**src/rtl/inequality_sweep_ctrl.sv**
```systemverilog
// inequality_sweep_ctrl: sweeps every evaluator input code, captures its truth table and compares it with an expected table.
// Ports: clk/rst_n clock and async active-low reset; start/abort control; exp expected table (latched at start);
// out_in evaluator result; num code driven to evaluator; busy sweep running; done completion pulse;
// tt captured table (tt[n*OUTS+b] = out_in[b] at num=n); match all codes matched; fail_valid/first_fail lowest mismatching code.
module inequality_sweep_ctrl #(
  parameter int WIDTH  = 4,
  parameter int OUTS   = 3,
  parameter int SETTLE = 2
) (
  input  logic                          clk,
  input  logic                          rst_n,
  input  logic                          start,
  input  logic                          abort,
  input  logic [OUTS*(1<<WIDTH)-1:0]    exp,
  input  logic [OUTS-1:0]               out_in,
  output logic [WIDTH-1:0]              num,
  output logic                          busy,
  output logic                          done,
  output logic [OUTS*(1<<WIDTH)-1:0]    tt,
  output logic                          match,
  output logic                          fail_valid,
  output logic [WIDTH-1:0]              first_fail
);
  localparam int N  = 1 << WIDTH;
  localparam int TW = OUTS * N;
  localparam int CW = SETTLE > 0 ? $clog2(SETTLE + 1) : 1;
  typedef enum logic {IDLE, RUN} state_t;
  state_t          state, state_n;
  logic [CW-1:0]   wcnt, wcnt_n;
  logic [TW-1:0]   exp_q, exp_n, tt_n;
  logic [WIDTH-1:0] num_n, first_fail_n;
  logic            busy_n, done_n, match_n, fail_valid_n;
  logic [OUTS-1:0] exp_slice;
  logic            mis, last, sample;
  assign exp_slice = exp_q[num*OUTS +: OUTS];
  assign mis       = out_in != exp_slice;
  assign last      = num == WIDTH'(N - 1);
  assign sample    = wcnt == CW'(SETTLE);
  always_comb begin
    state_n      = state;
    wcnt_n       = wcnt;
    exp_n        = exp_q;
    tt_n         = tt;
    num_n        = num;
    first_fail_n = first_fail;
    busy_n       = busy;
    done_n       = 1'b0;
    match_n      = match;
    fail_valid_n = fail_valid;
    if (state == IDLE) begin
      if (start && !abort) begin
        state_n      = RUN;
        busy_n       = 1'b1;
        num_n        = '0;
        wcnt_n       = '0;
        tt_n         = '0;
        match_n      = 1'b0;
        fail_valid_n = 1'b0;
        first_fail_n = '0;
        exp_n        = exp;
      end
    end else if (abort) begin
      state_n = IDLE;
      busy_n  = 1'b0;
      num_n   = '0;
    end else if (!sample) begin
      wcnt_n = wcnt + 1'b1;
    end else begin
      tt_n[num*OUTS +: OUTS] = out_in;
      if (mis && !fail_valid) begin
        fail_valid_n = 1'b1;
        first_fail_n = num;
      end
      if (last) begin
        state_n = IDLE;
        busy_n  = 1'b0;
        done_n  = 1'b1;
        num_n   = '0;
        match_n = !(fail_valid || mis);
      end else begin
        num_n  = num + 1'b1;
        wcnt_n = '0;
      end
    end
  end
  always_ff @(posedge clk or negedge rst_n) begin
    if (!rst_n) begin
      state      <= IDLE;
      wcnt       <= '0;
      exp_q      <= '0;
      tt         <= '0;
      num        <= '0;
      first_fail <= '0;
      busy       <= 1'b0;
      done       <= 1'b0;
      match      <= 1'b0;
      fail_valid <= 1'b0;
    end else begin
      state      <= state_n;
      wcnt       <= wcnt_n;
      exp_q      <= exp_n;
      tt         <= tt_n;
      num        <= num_n;
      first_fail <= first_fail_n;
      busy       <= busy_n;
      done       <= done_n;
      match      <= match_n;
      fail_valid <= fail_valid_n;
    end
  end
endmodule

```
**config.mk**
```make
export PLATFORM = ihp-sg13g2
export DESIGN_NAME = inequality_sweep_ctrl
export DESIGN_NICKNAME = d
export VERILOG_FILES = /design/src/rtl/inequality_sweep_ctrl.sv
export SDC_FILE = /design/constraint.sdc
export NUM_CORES = 1
export LEC_CHECK = 0
export BUFFER_PORTS_ARGS = -buffer_cell sg13g2_buf_2
export CAP_MARGIN = 20
export CORE_MARGIN = 20
export CORE_UTILIZATION = 55
export CTS_BUF_LIST = sg13g2_buf_8
export DETAILED_ROUTE_END_ITERATION = 7
export PLACE_DENSITY = 0.85
export SLEW_MARGIN = 20
export SYNTH_ARGS = -nofsm -noshare
export SYNTH_HDL_FRONTEND = slang
export SYNTH_SLANG_ARGS = --single-unit
```
**constraint.sdc**
```tcl
create_clock -name clk -period 1.5 [get_ports clk]
set_clock_uncertainty 0.05 [all_clocks]
set_input_delay 0.15 -clock clk [delete_from_list [all_inputs] [get_ports clk]]
set_output_delay 0.15 -clock clk [all_outputs]
set_load 0.01 [all_outputs]
```
==> results of run 1 <==
worst max-delay path, cell delays in order (launching register included):
cell      delay (ns)
dfrbpq_2        0.20
buf_4           0.13
nand2b_1        0.09
nand3_1         0.13
a22oi_1         0.15
o21ai_1         0.11
xnor2_1         0.14
a21oi_2         0.14
mux2_1          0.19
routing by layer:
| layer | vias to the layer above | routed length [um] | track usage |
|---|---|---|---|
| Metal3 | 153 | 8860 | 0.138 |
| Metal1 | 2244 | - | - |
| Metal4 | 2 | 874 | 0.00413 |
| Metal5 | - | 5 | 0 |
| Metal2 | 2096 | 10900 | 0.227 |
Yosys cell counts:
cell type	n	area [sq um]
or3_1	4	50.8
nand3_1	3	27.2
nor2b_1	8	72.6
buf_2	8	72.6
nand2_2	3	32.7
nand2_1	67	486
a22oi_1	38	412
inv_2	2	14.5
o21ai_1	57	517
nor2b_2	1	12.7
inv_1	31	169
buf_16	2	90.7
nor3_1	7	63.5
nand4_1	2	21.8
mux4_1	9	343
nand2b_1	5	45.4
a221oi_1	1	14.5
mux2_1	62	1120
nand3b_1	2	25.4
xnor2_1	5	72.6
nor3_2	2	32.7
and2_1	11	99.8
xor2_1	2	29.0
buf_8	3	70.8
dfrbpq_1	111	5440
a21oi_2	1	14.5
buf_4	5	72.6
a21o_1	14	178
nor4_1	1	10.9
a21oi_1	8	72.6
buf_1	18	131
or2_1	8	72.6
nor2_1	12	87.1
cell type report:
class,instances,area (sq um),share of cell area
clock buffers,17,401,0.0342
clock inverters,1,5.44,0.000464
inverters,33,183,0.0156
multi-input cells,333,3940,0.335
flip-flops and latches,111,5440,0.464
repair buffers,197,1770,0.151
report_power, final:
group / internal [mW] / total [mW] / switching, mW
combinational: 0.457 / 0.867 / 0.410
clock: 0.828 / 1.50 / 0.666
sequential: 4.49 / 4.69 / 0.190
total: 5.78 / 7.05 / 1.27
registers in the layout, summed over array words and instances (netlist names):
name and flops:
busy 1, done 1, exp_q 48, fail_valid 1, first_fail 4, match 1, num 4, state 1
tt 48, wcnt 2
how the worst min path moves through the flow:
stage | slack, ns | from | end | depth (start not counted)
6_report | 0.04 | exp[17] | exp_q[17] | 3
5_1_grt | 0.03 | exp[17] | exp_q[17] | 3
4_1_cts | 0.02 | exp[17] | exp_q[17] | 3
3_5_place_dp | 0.24 | tt[35] | tt[35] | 2
3_3_place_gp | 0.23 | match | match | 2
2_1_floorplan | 0.18 | abort | busy | 1
stage by stage:
| step | utilization | setup slack (ns) | hold WS [ns] | std cells | TNS, ns |
|---|---|---|---|---|---|
| floorplan | - | 0.0697 | 0.181 | 513 | 0 |
| global placement | 0.652 | 0.0932 | 0.227 | 672 | 0 |
| detailed placement | 0.652 | 0.00433 | 0.240 | 673 | 0 |
| CTS | 0.677 | 0.00715 | 0.0233 | 691 | 0 |
| global route | 0.679 | -0.00527 | 0.0268 | 692 | -0.00840 |
| finish | 0.679 | 0.0366 | 0.0381 | 692 | 0 |
kinds of logic (layout without fill, tap and decap cells):
| logic type | after synthesis | after routing |
|---|---|---|
| DFF | 111 | 111 |
| and+or+nand+nor | 136 | 136 |
| muxes | 71 | 71 |
| AOI/OAI and AO/OA | 119 | 119 |
| xor gates and xnor gates | 7 | 7 |
| buffers and inverters | 69 | 248 |
repair_timing:
item / CTS / global route
pin swaps: 5 / 6
resized for setup: 2 / 10
setup buffers: 0 / 1
hold buffers: 0 / 0
setup endpoints to repair: 5 / 18
==> run metrics, run 1 <==
status finished, violations left; failing checks max-fanout violations; PortBufs 114; DP Area 0.0113 sq mm; count of cell types in the netlist 33; Post-Synthesis Cell Area 0.00998 sq mm; Max-slew headroom 0.903; H-tree depth 4; Initial Util 0.578; gr usage total 0.0893; Pwr Total 7.05 mW; Worst Setup SP num[1]; Layout area overhead 17.6%; Final Setup Violations 0; Yosys warnings 1; commonest cells after routing, fill and taps aside 120 x buf_2, 109 x dfrbpq_1, 68 x buf_1, 66 x nand2_1, 62 x mux2_1; global-route wire length before repair 30900 um; CP Class reg -> reg; CTS tree built; leakage power 435 nW; DRC violations left 0; Sink Count 111; Setup crit end first_fail[3]; commonest non-fill, non-tap cell in the layout buf_2; CP arrival 1.52 ns; Crit Path Max Fanout 8; Fill cells 762; total gr overflow 0; core box area 0.0173 sq mm; FF-to-FF End first_fail[3]; root buf cell buf_8; Die X 175 um; main combinational cell family by area after synthesis multiplexers; maximum vdd drop 0.0104 V; Mapped Cells 513; post-synthesis compound-gate area fraction 0.121; actual slew at the worst max-slew pin 0.244 ns; Tmin final 1.46 ns; share of layout cells above drive strength 1 0.233; Detailed Route WL 20700 um; nets 748; XOR/XNOR share of the synthesized area 0.0102; clock tree buffer depth 2; Tcrit/Tclk final 0.976; final HPWL from detailed placement 16400 um; vias per cell 6.50; final hold violation count 0; Num CTS Buffers 17; Mean Syn Cell Area 19.5 sq um; Seq/Total Area, Yosys 0.545; height of the chip 175 um; Reg-to-Reg Start num[1]; cell row count 34; Max Slew Vio Count 0; DRT iter0 DRCs 293; multiplexer area fraction after synthesis 0.147; largest net degree at the start of global routing 17; synthesized flop and latch total 111; Antenna Diode Count 0; antenna violations before repair 0; max cap viols 0; vias 4495; First-pass DRT Iterations 4; vias in the first global route 4456; Top-Level Pins 115; pins over their fanout limit 1; r2r setup slk 0.04 ns; Setup crit end kind flop; Finished Cell Area 0.0117 sq mm; simple-gate area share of the yosys netlist 0.114; worst hold path class in -> reg; Final ANT Viol Nets 0; Reg clk slew, reported paths 0.03 ns; die area 0.0305 sq mm; Net Count, Synth 568; f_max 683 MHz; Startpoint Class flop; Routed WL per cell 29.9 um; critical path required time 1.56 ns; Reg2Reg Depth 8; Final GP Congestion 0.558; Clock Latency Late Sink 0.23 ns; Pwr Density 601 mW/mm^2; num tapcells 0
Power figures use the tool's default switching activity.
==> inputs of run 2 (changes only) <==
--- a/config.mk
+++ b/config.mk
@@ -7,6 +7,7 @@
 export LEC_CHECK = 0
 export BUFFER_PORTS_ARGS = -buffer_cell sg13g2_buf_2
 export CAP_MARGIN = 20
+export CORE_ASPECT_RATIO = 1.4
 export CORE_MARGIN = 20
 export CORE_UTILIZATION = 55
 export CTS_BUF_LIST = sg13g2_buf_8
==> constraint.sdc (replaced) <==
create_clock -name clk -period 1.5 [get_ports clk]
set_clock_uncertainty 0.05 [all_clocks]
set_input_delay 0.3 -clock clk [delete_from_list [all_inputs] [get_ports clk]]
set_output_delay 0.3 -clock clk [all_outputs]
set_load 0.01 [all_outputs]
==> run 2 against run 1 <==
  * The flow still finishes with violations (max-fanout violations)
  * Combinational power is 0.9% higher
  * Global-route usage is 0.30 points higher
  * Clock power hardly changed
  * Final area is 0.48% higher
  * Critical path type unchanged
  * Critical endpoint is now first_fail[1]
  * Largest cell class unchanged
  * Largest power group unchanged
  * Highest routed layer unchanged
==> run metrics, run 2 (synthesis results as in run 1) <==
status finished, violations left; failing checks max-fanout violations; post-route setup slack 0.0643 ns; die area 0.0307 sq mm; vias per cell 6.53; nets 750; Reg2Reg Depth 9; Reg area 0.00544 sq mm; Reg-to-Reg Start num[2]; Detailed Route WL 20900 um; gr usage total 0.0923; Max-slew headroom 0.895; CP arrival 1.50 ns; Top-Level Pins 115; Comb pwr share 0.124; actual slew at the worst max-slew pin 0.264 ns; Clock Latency Late Sink 0.23 ns; Antenna Diode Count 0; commonest non-fill, non-tap cell in the layout buf_2; CTS Hold Bufs 0; final HPWL from detailed placement 17100 um; Layout area overhead 18.2%; Final Setup Violations 0; root buf cell buf_8; H-tree depth 4; Fin Hold WS 0.187 ns; core box area 0.0176 sq mm; height of the chip 199 um; maximum vdd drop 0.0118 V; final hold violation count 0; Final ANT Viol Nets 0; Reg clk slew, reported paths 0.03 ns; Setup crit end kind flop; DP Worst Slack -0.0328 ns; Fill cells 803; hold endpoint exp_q[17]; Startpoint Class flop; Tmin final 1.44 ns; pins over their fanout limit 1; vias 4532; global-route wire length before repair 31500 um; Sw Share 0.179; f_max 697 MHz; internal power 5.79 mW; clock network power share 0.210; Pwr Density 598 mW/mm^2; Sink Count 111; FF-to-FF End first_fail[1]; Crit Path Max Fanout 8; area occupied by multi-input gates 0.00394 sq mm; clock tree buffer depth 2; DRC violations left 0; Num CTS Buffers 17; leakage power 447 nW; largest net degree at the start of global routing 17; CP Class reg -> reg; First-pass DRT Iterations 5; Tcrit/Tclk final 0.957; sequential share of power 0.665; CTS tree built; DRT iter0 DRCs 348; share of layout cells above drive strength 1 0.246; total gr overflow 0; Die X 154 um; Final GP Congestion 0.540; Routed WL per cell 30.1 um; max cap viols 0; commonest cells after routing, fill and taps aside 127 x buf_2, 108 x dfrbpq_1, 67 x nand2_1, 62 x mux2_1, 61 x buf_1; num tapcells 0; worst hold path class in -> reg; r2r setup slk 0.06 ns; Max Slew Vio Count 0; vias in the first global route 4315; Initial Util 0.568; PortBufs 114; critical path required time 1.56 ns; Largest regs exp_q: 48 flops, tt: 48 flops; hold path depth 3; sw power 1.26 mW; cell row count 41; antenna violations before repair 0; hold path start exp[17]
## run 2: layer usage
layer / GRT usage / up-vias / wire length (um)
Metal2: 0.249 / 2053 / 10900
Metal5: 0 / - / 3
Metal1: - / 2246 / -
Metal3: 0.130 / 231 / 8480
Metal4: 0.00663 / 2 / 1530
## run 2: worst max path at each step
stage	cells after the start	slack (ns)	end	from
finish	9	0.06	first_fail[1]	num[2]
CTS	7	0.008	first_fail[1]	num[1]
floorplan	8	0.07	first_fail[2]	num[1]
detailed placement	7	-0.03	tt[37]	num[1]
global placement	8	0.05	first_fail[2]	num[1]
global route	9	-0.002	first_fail[1]	num[2]
## run 2: power by group through the flow
| stage | registers, mW | logic (mW) | clock network [mW] |
|---|---|---|---|
| 6_report | 4.69 | 0.875 | 1.48 |
| 5_1_grt | 4.73 | 0.958 | 1.61 |
| 3_5_place_dp | 4.73 | 0.867 | 0 |
| 4_1_cts | 4.70 | 0.872 | 1.51 |
| 2_1_floorplan | 4.68 | 0.500 | 0 |
| 3_3_place_gp | 4.71 | 0.824 | 0 |
## run 2: final cells by class
| type | count | share of cell area |
|---|---|---|
| repair buffers | 199 | 0.154 |
| inverters | 33 | 0.0155 |
| multi-input cells | 333 | 0.334 |
| flip-flops and latches | 111 | 0.462 |
| clock buffers | 17 | 0.0340 |
| clock inverters | 1 | 0.000462 |
## run 2: what timing repair did
item                                    in CTS  in global routing
cloned                                       0                  0
endpoints found under the setup margin      12                 30
pin swaps                                    2                 13
setup buffers                                1                  2
gates resized for setup                      7                  6
## run 2: worst max-delay path: stages, from the launching register on
cell and delay, ns:
dfrbpq_2 0.22, buf_8 0.09, buf_8 0.08, buf_1 0.08, nand3_1 0.09, a22oi_1 0.13
o21ai_1 0.10, xnor2_1 0.14, a21oi_2 0.14, mux2_1 0.19
## run 2: stage by stage
step	std cells	TNS, ns	util	instance area (sq um)	power, mW
CTS	692	0	0.670	11800	7.08
global route	694	-0.00224	0.672	11800	7.29
detailed placement	673	-0.0784	0.644	11300	5.60
finish	694	0	0.672	11800	7.05
global placement	672	0	0.644	11300	5.54
floorplan	513	0	-	9980	5.18
